[src/rtl/alu_op_sequencer.sv]
// alu_op_sequencer: multi-cycle controller for a registered-output ALU.
// Accepts 12-bit register-register instructions (op, rd, rs, rt) over a
// valid/ready handshake, reads operands from an 8-entry register file, issues
// them to the external ALU, waits one clock for the registered result and
// writes it back, updating the carry/zero flags.
//
// Ports:
//   clk, rst                 rising-edge clock, async active-high reset
//   instr_valid/instr_ready  instruction handshake; instr = {op, rd, rs, rt}
//   ext_we/ext_waddr/ext_wdata  register preload port (honoured in IDLE only)
//   dbg_raddr/dbg_rdata      combinational register file read port
//   alu_op/alu_a/alu_b/alu_cin  operands presented to the ALU
//   alu_r/alu_cout           ALU result, valid one clock after the operands
//   done/illegal             write-back pulse; illegal marks a rejected op=111
//   result/flag_c/flag_z     last written-back result and flags
module alu_op_sequencer #(
    parameter  int unsigned WIDTH   = 32,
    localparam int unsigned OP_W    = 3,
    localparam int unsigned RA_W    = 3,
    localparam int unsigned INSTR_W = OP_W + 3 * RA_W
) (
    input  logic               clk,
    input  logic               rst,
    input  logic               instr_valid,
    input  logic [INSTR_W-1:0] instr,
    output logic               instr_ready,
    input  logic               ext_we,
    input  logic [RA_W-1:0]    ext_waddr,
    input  logic [WIDTH-1:0]   ext_wdata,
    input  logic [RA_W-1:0]    dbg_raddr,
    output logic [WIDTH-1:0]   dbg_rdata,
    output logic [OP_W-1:0]    alu_op,
    output logic [WIDTH-1:0]   alu_a,
    output logic [WIDTH-1:0]   alu_b,
    output logic               alu_cin,
    input  logic [WIDTH-1:0]   alu_r,
    input  logic               alu_cout,
    output logic               done,
    output logic [WIDTH-1:0]   result,
    output logic               flag_c,
    output logic               flag_z,
    output logic               illegal
);

    localparam int unsigned NREG = 8;

    localparam logic [OP_W-1:0] OP_MOV = 3'b000;
    localparam logic [OP_W-1:0] OP_NOT = 3'b001;
    localparam logic [OP_W-1:0] OP_ADD = 3'b010;
    localparam logic [OP_W-1:0] OP_SUB = 3'b011;
    localparam logic [OP_W-1:0] OP_ILL = 3'b111;

    typedef struct packed {
        logic [OP_W-1:0] op;
        logic [RA_W-1:0] rd;
        logic [RA_W-1:0] rs;
        logic [RA_W-1:0] rt;
    } instr_t;

    typedef enum logic [1:0] {
        S_IDLE,
        S_READ,
        S_EXEC,
        S_WB
    } state_t;

    state_t             state, state_next;
    instr_t             instr_q, instr_d;
    logic [WIDTH-1:0]   rf [NREG];

    logic [OP_W-1:0]    alu_op_d;
    logic [WIDTH-1:0]   alu_a_d, alu_b_d, result_d;
    logic               alu_cin_d, done_d, illegal_d, flag_c_d, flag_z_d, ready_d;
    logic               rf_we;
    logic [RA_W-1:0]    rf_waddr;
    logic [WIDTH-1:0]   rf_wdata;

    // Debug read; r0 is never written so it always reads zero.
    assign dbg_rdata = rf[dbg_raddr];

    // Next-state and next-register-value logic.
    always_comb begin
        state_next = state;
        instr_d    = instr_q;
        alu_op_d   = alu_op;
        alu_a_d    = alu_a;
        alu_b_d    = alu_b;
        alu_cin_d  = alu_cin;
        result_d   = result;
        flag_c_d   = flag_c;
        flag_z_d   = flag_z;
        done_d     = 1'b0;
        illegal_d  = 1'b0;
        rf_we      = 1'b0;
        rf_waddr   = ext_waddr;
        rf_wdata   = ext_wdata;

        unique case (state)
            S_IDLE: begin
                rf_we = ext_we;
                if (instr_valid) begin
                    instr_d    = instr_t'(instr);
                    state_next = S_READ;
                end
            end
            S_READ: begin
                alu_op_d   = instr_q.op;
                alu_a_d    = rf[instr_q.rs];
                alu_b_d    = (instr_q.op == OP_MOV || instr_q.op == OP_NOT) ? '0 : rf[instr_q.rt];
                alu_cin_d  = (instr_q.op == OP_SUB);
                state_next = S_EXEC;
            end
            S_EXEC: begin
                state_next = S_WB;
            end
            S_WB: begin
                if (instr_q.op != OP_ILL) begin
                    rf_we    = 1'b1;
                    rf_waddr = instr_q.rd;
                    rf_wdata = alu_r;
                    result_d = alu_r;
                    flag_z_d = (alu_r == '0);
                    if (instr_q.op == OP_ADD || instr_q.op == OP_SUB) begin
                        flag_c_d = alu_cout;
                    end
                end else begin
                    illegal_d = 1'b1;
                end
                done_d     = 1'b1;
                state_next = S_IDLE;
            end
            default: state_next = S_IDLE;
        endcase

        ready_d = (state_next == S_IDLE);
    end

    // State, outputs and register file.
    always_ff @(posedge clk or posedge rst) begin
        if (rst) begin
            state       <= S_IDLE;
            instr_q     <= '0;
            instr_ready <= 1'b1;
            alu_op      <= '0;
            alu_a       <= '0;
            alu_b       <= '0;
            alu_cin     <= 1'b0;
            result      <= '0;
            flag_c      <= 1'b0;
            flag_z      <= 1'b0;
            done        <= 1'b0;
            illegal     <= 1'b0;
            for (int i = 0; i < NREG; i++) begin
                rf[i] <= '0;
            end
        end else begin
            state       <= state_next;
            instr_q     <= instr_d;
            instr_ready <= ready_d;
            alu_op      <= alu_op_d;
            alu_a       <= alu_a_d;
            alu_b       <= alu_b_d;
            alu_cin     <= alu_cin_d;
            result      <= result_d;
            flag_c      <= flag_c_d;
            flag_z      <= flag_z_d;
            done        <= done_d;
            illegal     <= illegal_d;
            // Writes to r0 are discarded.
            if (rf_we && rf_waddr != '0) begin
                rf[rf_waddr] <= rf_wdata;
            end
        end
    end

endmodule

[config.mk]
export PLATFORM = asap7
export DESIGN_NAME = alu_op_sequencer
export DESIGN_NICKNAME = d
export VERILOG_FILES = /design/src/rtl/alu_op_sequencer.sv
export SDC_FILE = /design/constraint.sdc
export NUM_CORES = 1
export LEC_CHECK = 0
export ABC_AREA = 1
export BUFFER_PORTS_ARGS = -buffer_cell BUFx2_ASAP7_75t_R
export CAP_MARGIN = 20
export CELL_PAD_IN_SITES_DETAIL_PLACEMENT = 0
export CELL_PAD_IN_SITES_GLOBAL_PLACEMENT = 1
export CORE_ASPECT_RATIO = 1.5
export CORE_UTILIZATION = 40
export CORNER = TC
export CTS_CLUSTER_SIZE = 8
export DETAILED_ROUTE_END_ITERATION = 10
export PLACE_DENSITY_LB_ADDON = 0.1
export REMOVE_ABC_BUFFERS = 1
export SLEW_MARGIN = 20
export SYNTH_ARGS = -nofsm -noshare
export SYNTH_HDL_FRONTEND = slang
export SYNTH_SLANG_ARGS = --single-unit
[constraint.sdc]
# times in ps, capacitances in fF
create_clock -name clk -period 4330 [get_ports clk]
set_input_delay 866 -clock clk [delete_from_list [all_inputs] [get_ports clk]]
set_output_delay 866 -clock clk [all_outputs]
set_load 2 [all_outputs]
**Word level (Yosys, flattened, before mapping)**

Index checks and enable logic that the tools add are counted.
Widths: inputs -> output; s select.

- Divide/modulo/power cells: 0
- Multiplexer cells: 24
- Bitwise operators: 4
- Multipliers: 0
- Shift operators: 0
- Add/sub/neg operators: 0
- Reductions and logical operators: 12
- Equality and inequality tests: 7
- Order comparisons: 5

Operator list:

| cell | count |
|---|---|
| $mux 32 | 10 |
| $bmux 32 s3 | 3 |
| $bwmux 256 | 1 |
| $demux 32 s3 | 1 |
| $logic_not 32->1 | 1 |
| $ge 4x4->1 const B | 4 |
| $not 3->4 | 4 |
| $pmux 2 s4 | 1 |
| $eq 3x2->1 const B | 2 |
| $mux 3 | 2 |
| $eq 2x2->1 const B | 2 |
| $logic_not 2->1 | 2 |
| $lt 4x1->1 const B | 1 |
| $mux 1 | 4 |
| $reduce_and 2->1 | 2 |
| $eq 3x1->1 const B | 1 |
| $logic_not 3->1 | 1 |
| $ne 3x3->1 const B | 1 |
| $reduce_and 3->1 | 1 |
| $reduce_bool 3->1 | 1 |
| $eq 2x1->1 const B | 1 |
| $logic_and 1x1->1 | 2 |
| $logic_or 1x1->1 | 2 |
| $mux 2 | 1 |
| $pmux 1 s2 | 1 |

- Register bits: 375
- Memories: 0
- Latch bits: 0
- Logic and storage cells: 75
- Bits of input ports: 87
- Memory bits (writable): 0
- ROM bits: 0

**Logic depth before layout (Yosys ltp)**

Gate-level depths: netlist of the first run.

- Word-level depth: 9
- Mapped depth: 13
- Mapped depth without buffers: 9

**Worst setup path after synthesis of the first run**

OpenSTA, ideal clock, no wires.

- Path kind: in2out
- Start point: input dbg_raddr[0]
- End point: output dbg_rdata[13]
- Arrival: 1036.1 ps
- Stages: 7
- Path slack: 2427.9 ps
- Path buffers: 3
- Cell sequence: BUFx2 > INVx1 > BUFx2 > BUFx2 > AO21x1 > OA21x2 > OAI21x1

- Word-level cells in the longest chain between the ends: 4

RTL lines:

| item | line | RTL |
|---|---|---|
| start: declaration | 30 | `input logic [RA_W-1:0] dbg_raddr,` |
| $not 3->4 (not written as such) | 79 | `assign dbg_rdata = rf[dbg_raddr];` |
| $bmux 32 s3 | 79 |  |
| $mux 32 (not written as such) (2 in series) | 79 |  |
| end: declaration | 31 | `output logic [WIDTH-1:0] dbg_rdata,` |

Every way passes these cells. The select of a mux whose other input is x is not followed.

**Worst setup path after layout of the first run**

- Start point: input dbg_raddr[1]
- End point: output dbg_rdata[3]

The elaborated chain is that of the path after synthesis.

==> flow_results.org, run 1 <==
** Die
- Area of the core region :: 942 um^2
- The initial utilization of the core area, before any placement, comes to 40.3%.
- In this run the horizontal extent of the chip is 27.2 um.
- The floorplan step defined a die boundary enclosing 0.00108 mm^2.
- Row generation in the floorplan step produced 139 rows.
- 224 I/O pins were placed.
- Measured along the y axis, the die boundary spans 39.7 um.

** Power and ir drop
- Of the total power, registers draw 23.9%.
- IR analysis of the VDD net gives a maximum drop of 0.000721 V.
- Internal power comes to 0.382 mW.
- The completed layout was analyzed and its total power is 0.746 mW.
- The share of total power dissipated in combinational logic is 60.7%.
- Cell area power density :: 1770 mW/mm^2
- Sw power :: 0.364 mW
- The share of total power dissipated in the clock network is 15.4%.
- The analysis attributes to cell leakage a power of 287 nW.
- Net switching is 48.8% of the power.

** Worst setup path
- On the worst path, the slowest cell contributes a delay of 79 ps.
- In this run the worst path has a maximum fanout of 37.
- Master of the slowest instance on the critical path :: BUFx3
- Together, buffers and inverters on the worst path number 4.
- Reg2Reg Launch Point :: state[0]
- Measured in cells, the most critical reg-to-reg path has a length of 9.
- Category of cells accounting for the largest share of critical-path delay :: buffers and inverters
- The worst setup path is captured at a primary output.
- The critical path is of the input port to primary output type.
- Worst path cell trace :: BUFx2 -> INVx2 -> BUFx3 -> OA21x2 -> OA21x2 -> OAI21x1 -> OAI21x1 -> BUFx2
- Signal arrival time at the worst endpoint :: 1189 ps
- R2r endpoint :: rf[120]
- For the worst setup path, the data required time is 3464 ps.
- Category of the worst setup path launch point :: input port
- Register-to-Register Setup Slack :: 3653 ps
- In this run the worst setup path begins at dbg_raddr[1].

** Placement
- Routability-driven placement finished with a final weighted congestion of 0.561.
- DP HPWL :: 6.98 mm
- The count of buffers added on input and output ports is 223.

** Route
- The count of nets left with antenna violations once routing finished came out at 0.
- Via-per-instance ratio :: 8.10
- Dividing the detail-routed wire length by the instance count gives 3.34 um.
- Count of routing violations after the opening detailed-route iteration :: 484
- Routed wire length :: 12.2 mm
- For this block, the via count after detailed routing is 29.7k.
- In the routed design, unresolved DRC markers number 0.
- Detailed-routing iteration count for the pre-antenna-repair pass :: 4

** Global routing
- Global routing used 13.4% of the available tracks across all layers.
- First-pass GRT wire length :: 17.4 mm
- The number of global-route vias before repair was 26.7k.
- Entering global routing, the biggest net connects 133 pins.
- Summed over all layers, the global routing overflow is 0.

** CTS
- The number of gates resized after CTS was 0.
- Number of hold buffers added after CTS :: 0
- Number of buffers between clock root and the deepest sink :: 3
- The clock drives 343 sinks.
- After clock tree synthesis, the clock-pin slew on the worst setup and hold paths is 11 ps.
- The H-tree generated during clock tree synthesis spans 2 levels.
- The root buffer cell chosen for the clock tree is BUFx8.
- Buffers added to address setup during post-CTS repair amount to 0.
- TritonCTS built the clock tree.
- The number of clock buffers added by TritonCTS is 48.
- Clock insertion delay at the later pin of the skew report :: 100 ps

** Timing
- The count of pins over their slew limit is 0.
- Timing would allow up to 487 MHz.
- Measured slew at the worst slew-check pin :: 250 ps
- Max_slew headroom :: 21.7%
- TNS Setup :: 0 ps
- Setup repair after global routing left no endpoint under its margin.
- For the finished layout, the period the worst path requires is 2055 ps.
- Final Hold Vio Count :: 0
- Setup violations remaining at the end of the flow were counted as 0.
- Between clock sinks in the finished design, the worst skew comes to 10.3 ps.
- Period Utilization, post-route :: 47.5%

** Final layout
- The layout has 4,988 filler cells.
- Leaving out fill and tap cells, the most frequent cell in the layout is OAI21x1.
- The repair_antennas step left the layout with diodes totalling 0.
- Post-synthesis to final-layout area growth :: 11.2%
- Once layout is complete, the utilization of the core stands at 44.8%.
- Proportion of layout cells with a drive suffix above 1 :: 23.9%
- For this run, the post-layout net count is 3,403.
- Most frequent cells in the layout :: OAI21x1 (417), AO21x1 (369), OA21x2 (353)

** Min path
- Classification of the worst-slack hold path :: flop to flop
- Counting instances, the worst hold path has a depth of 1.
- The worst hold path terminates at result[6].
- The startpoint identified for the worst hold timing path is result[6].

** Synth
- In the synthesized netlist, the number of instances is 2,908.
- Synth cell types :: 30
- Sequential cells were found to cover 34.2% of the synthesized design area.
- Dominant cell type by area after synthesis :: DFFASRHQNx1
- Syn. warnings :: 1
- Yosys attributes the largest share of cell area to DFFASRHQNx1 (34%), OAI21x1 (13%), NAND3x1 (9.6%).
- After synthesis, the mean cell area works out to 0.131 um^2.
- After synthesis, the largest area contributor takes up 34.2% of total cell area.
- Post-Syn Area :: 380 um^2
- Number of register bits inferred by synthesis :: 343

** Status
- The run finished with clean final reports.

** Flow run
- Maximum capacitance violations :: 0
synthesized netlist by cell type (all sizes together):
master / number
OAI21: 417
AO21: 370
AO32: 1
TIEHI: 1
AOI21: 9
OR4: 9
OR3: 33
XOR2: 1
BUF: 264
AND3: 36
DFFASRHQN: 343
AND2: 33
OAI22: 32
NOR2: 91
INV: 356
NAND3: 227
NAND2: 328
AOI211: 4
OA21: 353
how the worst max path moves through the flow:
stage	endpoint	slack (ps)	cells after the start
floorplan	rf[0]	1937	6
global placement	dbg_rdata[7]	2283	8
detailed placement	dbg_rdata[7]	2284	8
CTS	dbg_rdata[7]	2284	8
global route	dbg_rdata[3]	2271	8
finish	dbg_rdata[3]	2275	8
metal layers:
| metal | track usage, % | part of all wire, % | up-vias | routed length [um] |
|---|---|---|---|---|
| M4 | 2.92 | 9.5 | 206 | 1170 |
| M1 | - | - | 10112 | - |
| M5 | 2.04 | 2.0 | 0 | 250 |
| M2 | 30.8 | 37 | 17453 | 4500 |
| M6 | 0 | 0 | 0 | 0 |
| M7 | 0 | 0 | - | 0 |
| M3 | 29.3 | 52 | 1916 | 6310 |
stage by stage:
stage	instance area, um^2	setup slack, ps	cells	hold slack (ps)
floorplan	371	1937	2986	54.9
global placement	402	2283	3601	56.4
detailed placement	404	2284	3607	56.6
CTS	419	2284	3657	57.0
global route	422	2271	3664	58.4
finish	422	2275	3664	56.5
final cells by class:
class | count | area [um^2] | share of cell area, %
Multi-Input combinational cell | 1944 | 210 | 49.8
Sequential cell | 343 | 130 | 30.8
Tap cell | 348 | 10.1 | 2.40
Tie cell | 343 | 15.0 | 3.55
Inverter | 356 | 16.0 | 3.79
Timing Repair Buffer | 280 | 25.8 | 6.11
Clock buffer | 50 | 15.1 | 3.57
cell families (layout without fill, tap and decap cells):
kind of cell | count (synthesis) | in the layout | share of synthesized area [%]
AOI/OAI and AO/OA | 1186 | 1186 | 32.5
xor gates and xnor gates | 1 | 1 | 0.0422
and+or+nand+nor | 757 | 757 | 22.8
buffers and inverters | 620 | 686 | 10.4
other | 1 | 343 | 0.0115
DFF | 343 | 343 | 34.2
registers in the layout, summed over array words and instances (netlist names):
name / flops
done: 1
flag_z: 1
result: 32
alu_cin: 1
state: 2
illegal: 1
alu_a: 32
instr_q: 12
instr_ready: 1
alu_b: 32
rf: 224
flag_c: 1
alu_op: 3
power groups by stage:
stage / Combinational [mW] / Clock, mW / Sequential (mW)
after CTS: 0.447 / 0.116 / 0.178
after detailed placement: 0.446 / 0 / 0.180
after global routing: 0.470 / 0.120 / 0.181
after global placement: 0.440 / 0 / 0.179
final: 0.453 / 0.115 / 0.178
after floorplan: 0.352 / 0 / 0.186
No activity file was read; power rests on OpenSTA's default activity.
==> run 2, diff against run 1 <==
Clock period 4330 ps to 1649 ps, I/O delays scaled along.
==> run 2 against run 1 <==
- register-to-register slack got worse by 2700 ps
- hold slack got worse by 0.22 ps
- sequential share of layout area increased by 0.11 points
- clock skew decreased by 0.88 ps
- sequential cell count unchanged
- combinational power increased to 2.6 times the previous value
==> flow_results.org, run 2 (same netlist as run 1, synthesis figures left out) <==
** Global routing
- Global routing used 13.5% of the available tracks.
- The first global-routing pass estimated 17.5 mm of wire.
- The global routing stage identified its most utilized layer as M2.
- Pin count of the biggest net entering global routing :: 129
- For this run, global-route usage on M4 was measured as 3.27%.
- The number of global-route vias before repair came to 26.6k.
- Global-route track usage on M3 :: 29.3%
- Aggregate global routing overflow :: 0
- GR M2 Demand/Resource :: 30.9%

** Worst setup path
- On the critical path, the stage with the largest delay is an instance of INVx2.
- For this run, the slowest stage of the critical path takes 96 ps.
- Category of cells accounting for the largest share of critical-path delay :: buffers and inverters
- The critical path contains buffers and inverters numbering 5 combined.
- Along the worst path, the maximum fanout reaches 39.
- STA classifies the critical path endpoint as a primary output.
- Worst path cell trace :: BUFx2 -> BUFx3 -> INVx2 -> BUFx3 -> AO21x1 -> AO21x1 -> OA21x2 -> OAI21x1 -> BUFx2
- STA classifies the critical path startpoint as an input port.
- Required time reported for the critical path endpoint :: 1319 ps
- Worst setup path class :: input port to primary output
- At the worst endpoint, the arrival time is 756 ps.

** Final layout
- Ranked by flip-flop count, first place goes to rf.
- The library cell used most frequently in the layout, excluding fill and tap cells, is OAI21x1.
- Cells with a size suffix above 1 make up 23.8% of the layout.
- The top cell types in the final layout, fill and taps aside, are OAI21x1 (417), AO21x1 (369), OA21x2 (353).
- Post-synthesis to final-layout area growth :: 10.8%
- # nets final :: 3,397
- After routing the design area is 421 um^2.
- The register with the most flip-flops in the layout has 224 of them.
- 0 antenna diodes ended up in the layout.

** Placement
- The congestion estimate from routability-driven global placement came to 0.560.
- At the placement stage, the worst setup path has a slack of 580 ps.
- DP HPWL :: 6.79 mm
- Once placement finished, the instance area stood at 403 um^2.
- # port buffers :: 223

** Timing
- Fmax :: 921 MHz
- The worst pin sits at a relative slew slack of 22.0%.
- Setup repair after global routing left no endpoint under its margin.
- Period Utilization, post-route :: 65.8%
- For the pin with the worst max-slew slack, the measured transition is 249 ps.
- Final Hold Vio Count :: 0
- Final-report max-slew violation count :: 0
- Counting I/O delays and the setup requirement, the final critical path takes 1086 ps.
- After layout, the worst setup slack is 563 ps.
- Setup violations remaining at the end of the flow were counted as 0.
- Clk_skew :: 9.43 ps

** CTS
- The clock net in this run drives a total of 343 sinks.
- Root Driver :: BUFx8
- Clk pin slew, worst setup/hold paths :: 11 ps
- Clock insertion delay at the later pin of the skew report :: 101 ps
- The number of hold buffers added after CTS was 0.
- In this run, post-CTS repair resized a total of 0 instances.
- In this run the deepest clock path goes through 3 buffers.
- The number of setup buffers added after CTS is 0.
- Number of buffers added by the clock tree synthesis step :: 48
- CTS tree :: done
- Htree depth :: 2

** Route
- Vias :: 29.7k
- Via-per-instance ratio :: 8.12
- Detailed-routing iteration count for the pre-antenna-repair pass :: 4
- Count of routing violations after the opening detailed-route iteration :: 460
- The detailed router put a total of 4.50 mm of wire on M2.
- For this run, design rule violations remaining after detail routing come to 0.
- Once detail routing completed, the nets flagged for antenna violations numbered 0.
- Detailed routing placed a total of 1.25 mm of wire on M4.
- Average routed wire per standard cell :: 3.37 um
- Routed wire length :: 12.3 mm
- M3 wire length :: 6.31 mm

** Die
- 224 I/O pins were placed.
- Initial Utilization :: 40.3%
- Area of the core region :: 942 um^2
- In this run the vertical extent of the chip is 39.7 um.
- In this run the horizontal extent of the chip is 27.2 um.
- Floorplan row count :: 139
- The die covers 0.00108 mm^2.

** Status
- Outcome :: finished clean

** Power and ir drop
- Cell area power density :: 4660 mW/mm^2
- Int Pwr :: 1.00 mW
- Switching portion of total power :: 48.9%
- For this design the static power due to leakage is 284 nW.
- The clock network is responsible for 15.6% of the overall power.
- Sw power :: 0.960 mW
- IR analysis of the VDD net gives a maximum drop of 0.00311 V.
- Per report_power, the combinational group accounts for 60.5% of the total.
- Portion of total power attributed to sequential cells :: 23.9%

** Flow run
- Maximum capacitance violations :: 0

** Min path
- The path class of the tightest hold or removal check is flop to flop.
## run 2: cell count changes in the layout (fill, tap and decap cells not counted)
cell | before | now
BUFx16f | 46 | 48
BUFx24 | 9 | 4
BUFx3 | 33 | 29
BUFx6f | 14 | 15
INVx8 | 0 | 2
## run 2: final cells by class
cell class                 count  area, um^2
tap                          348        10.1
sequential                   343         130
clock buffer                  50        15.1
clock inverter                 2       0.292
timing repair buffer         274        24.1
fill                        4973         521
inverter                     356        16.0
multi-input combinational   1944         210
tie                          343        15.0
## run 2: stage by stage
| stage | hold WS (ps) | TNS (ps) | cells | total power [mW] | util [%] |
|---|---|---|---|---|---|
| after floorplan | 54.9 | -28781 | 2986 | 1.41 | - |
| after global placement | 56.6 | 0 | 3600 | 1.62 | 42.7 |
| after detailed placement | 56.7 | 0 | 3602 | 1.64 | 42.8 |
| after CTS | 56.7 | 0 | 3654 | 1.94 | 44.4 |
| after global routing | 57.8 | 0 | 3660 | 2.03 | 44.7 |
| final | 56.3 | 0 | 3660 | 1.96 | 44.7 |
## run 2: per-layer routing
layer,vias up,part of all wire [%]
M5,4,2.1
M2,17366,37
M1,10102,-
M4,214,10
M7,-,0
M3,2028,51
M6,0,0
## run 2: power groups by stage
stage / Combinational [mW] / Sequential, mW / Clock [mW]
floorplan: 0.924 / 0.489 / 0
global placement: 1.15 / 0.470 / 0
detailed placement: 1.16 / 0.471 / 0
CTS: 1.17 / 0.468 / 0.309
global route: 1.23 / 0.476 / 0.320
finish: 1.19 / 0.468 / 0.307
## run 2: final timing paths
path	start	to	slack [ps]	depth (start not counted)
setup / recovery	dbg_raddr[1]	dbg_rdata[19]	563	9
hold / removal	result[25]	result[25]	56	1
setup reg to reg	state[0]	rf[80]	909	10
hold reg to reg	result[25]	result[25]	56	1
max in group asynchronous	rst	instr_ready	1113	4
min in group asynchronous	rst	alu_b[5]	256	2
## run 2: worst reg2reg max path, delay by kind of cell (launching register included)
kind	cells	stage delay (ps)
and+or+nand+nor	3	156
AOI/OAI and AO/OA	2	82
buffers and inverters	5	393
DFF	1	83
==> run 3, diff against run 2 <==
Settings changed: ABC_AREA 1 to 0.
Clock period 1649 ps to 1090 ps, I/O delays scaled along.
==> run 3 against run 2 <==
- worst setup slack lost 210 ps
- cell count fell by 10%
- hold slack better by 2.4 ps
- die area is 13% lower
==> flow_results.org, run 3 <==
** Worst setup path
- Max FO, Critical Path :: 85
- The worst setup path is launched from an input port.
- CP endpoint kind :: primary output
- At the worst endpoint, the arrival time is 523 ps.
- Required time reported for the critical path endpoint :: 872 ps
- Worst setup path class :: input port to primary output
- Register-to-Register Setup Slack :: 536 ps

** Die
- Die Footprint :: 941 um^2
- After floorplanning, the core was sized to cover 813 um^2.
- Number of placed I/O pins :: 224
- The initialized floorplan defines 129 standard-cell rows.
- For this configuration, the core starts out at a cell density of 40.4%.
- Die outline width :: 25.4 um
- Height of the chip :: 37.1 um

** Timing
- Max_slew headroom :: 22.6%
- Across the routed clock network, the largest skew measured is 11.6 ps.
- Final setup violation count :: 0
- On the final layout, the worst hold slack is 58.7 ps.
- Dividing the final minimum period by the clock period gives 68.0%.
- Final-report max-slew violation count :: 0
- Fmax :: 1350 MHz
- Setup repair after global routing left no endpoint under its margin.
- Counting I/O delays and the setup requirement, the final critical path takes 741 ps.
- The final-report hold violation count is 0.
- Measured slew at the worst slew-check pin :: 248 ps

** CTS
- In this run, CTS created clock tree buffers numbering 48.
- The number of setup buffers added after CTS is 0.
- No sink is reached through more buffers than the 3 on the longest clock path.
- Gates resized during post-CTS repair numbered 0.
- The clock reaches the later pin of the worst-skew pair after 101 ps.
- Clock tree synthesis selected as its root buffer the cell BUFx8.
- Clock-pin slew was measured on the worst setup and hold paths at 11 ps.
- The H-tree was split into 2 levels.
- Number of hold buffers added after CTS :: 0
- Sinks on Clock Net :: 343
- CTS tree :: done

** Placement
- After legalization and detailed placement, the total HPWL measured 6.82 mm.
- At the end of routability-driven placement, the weighted congestion stood at 0.565.
- In this run the tool buffered the top-level ports with 223 buffer cells.
- In this run the cell area measured after placement is 354 um^2.

** Final layout
- Post-synthesis to final-layout area growth :: 13.3%
- The library cell used most frequently in the layout, excluding fill and tap cells, is INVx1.
- In the final layout, the share of cells above drive strength 1 is 29.1%.
- At the end of the flow, the number of nets in the layout was 3,105.
- Summing all non-filler instances in the final layout gives an area of 372 um^2.
- Most frequent cells in the layout :: INVx1 (344), DFFASRHQNx1 (343), TIEHIx1 (343)
- After filler insertion, the fill cell instance count of the layout stands at 4,294.
- Area taken by multi-input logic gates :: 164 um^2
- Number of flip-flops under the largest register name :: 224
- Antenna diodes :: 0
- Register with the most flip-flops :: rf
- Summing all flip-flop and latch instances after layout gives 130 um^2.
- For this run, the share of the core covered by cells in the final layout is 45.8%.

** Route
- Summed over all layers, the routed wires come to 11.8 mm.
- Vias :: 28.5k
- After detailed routing, the average wire length per cell comes to 3.60 um.
- Detailed routing placed a total of 6.04 mm of wire on M3.
- In this run, the number of DRC markers left after iteration 0 of detailed routing was 707.
- Once detail routing completed, the nets flagged for antenna violations numbered 0.
- For this run, design rule violations remaining after detail routing come to 0.
- Detailed-routed wire length on M4 :: 1.41 mm
- Dividing the detail-routed via count by the number of cells gives 8.71.
- Before antenna repair, the detailed router went through 5 iterations.
- M2 wire length :: 3.98 mm

** Power and ir drop
- IR analysis of the VDD net gives a maximum drop of 0.00216 V.
- For this design the static power due to leakage is 253 nW.
- The design draws 2.84 mW.
- For this design the ratio of total power to cell area is 7640 mW/mm^2.

** Min path
- In this run the worst hold path is classified as flop to flop.

** Synth
- Syn. warnings :: 1
- Number of register bits inferred by synthesis :: 343
- FFs w/ async S/R, synth :: 100%
- Synth cell types :: 35
- The commonest cells after synthesis are INVx1 (348), DFFASRHQNx1 (343), OR3x1 (292), OA21x2 (273), NAND2x1 (239).
- Sorting the synthesized cells by area gives the leading types as DFFASRHQNx1 (40%), OA21x2 (8.5%), OA211x2 (8.0%).
- The largest total area in the synthesized netlist belongs to DFFASRHQNx1.
- Post-synth top flop :: DFFASRHQNx1
- For this run, the register share of the synthesized area comes to 39.6%.
- The cell count after synthesis came out at 2,584.
- The most common cell in the synthesized netlist is INVx1.
- Post-Syn Area :: 328 um^2
- Avg Synthesized Cell Area :: 0.127 um^2
- Share of Yosys cell area claimed by the top area cell type :: 39.6%

** Global routing
- For this run, the total global-route usage over all layers was measured as 14.5%.
- Aggregate global routing overflow :: 0
- Entering global routing, the biggest net connects 124 pins.
- The first global-routing pass estimated 16.3 mm of wire.
- Number of global-route vias before repair :: 24.3k

** Status
- The run finished with clean final reports.

** Flow run
- Maximum capacitance violations :: 0
==> run 3: kinds of logic after synthesis <==
logic type                count (synthesis)  synth area share, %
other                                     1               0.0133
buffers and inverters                   589                 10.3
and+or+nand+nor                         799                 21.6
DFF                                     343                 39.6
AOI/OAI and AO/OA                       851                 28.4
xor gates and xnor gates                  1               0.0489
==> run 3: layer usage <==
metal / track usage, % / up-vias / share of wire, %
M2: 32.0 / 16411 / 34
M5: 2.85 / 10 / 2.9
M7: 0 / - / 0.051
M3: 31.5 / 2409 / 51
M4: 4.17 / 308 / 12
M6: 0 / 2 / 0.017
M1: - / 9403 / -
==> run 3: power breakdown <==
| part | switching, mW | internal [mW] | total (mW) | leakage [nW] |
|---|---|---|---|---|
| clock | 0.166 | 0.290 | 0.456 | 23.8 |
| sequential | 0.170 | 0.666 | 0.835 | 62.0 |
| combinational | 0.793 | 0.757 | 1.55 | 167 |
==> run 3: path summary, 6_finish.rpt <==
check,from,end,depth (start not counted)
min in group asynchronous,rst,instr_q[0],2
setup / recovery,dbg_raddr[1],dbg_rdata[12],7
hold reg to reg,alu_cin,alu_cin,1
hold / removal,alu_cin,alu_cin,1
setup reg to reg,instr_q[10],rf[63],5
max in group asynchronous,rst,alu_a[7],4
==> run 3: cell type report <==
type	count	area share [%]
inverter	349	4.14
tie	343	4.03
sequential	343	35.0
clock buffer	50	4.05
tap	258	2.02
multi-input combinational	1651	44.2
timing repair buffer	282	6.60
==> run 3: through the flow <==
step | cells | setup TNS (ps) | setup slack [ps]
2_1_floorplan | 2686 | -30697 | -429
6_report | 3276 | 0 | 349
4_1_cts | 3268 | 0 | 371
3_3_place_gp | 3214 | 0 | 370
3_5_place_dp | 3218 | 0 | 372
5_1_grt | 3276 | 0 | 349
==> run 3: critical path, cell delays in order <==
cell     delay [ps]
BUFx4            46
BUFx6f           61
AND2x2           51
AO21x1           24
OAI21x1          13
OA21x2           28
BUFx2            20
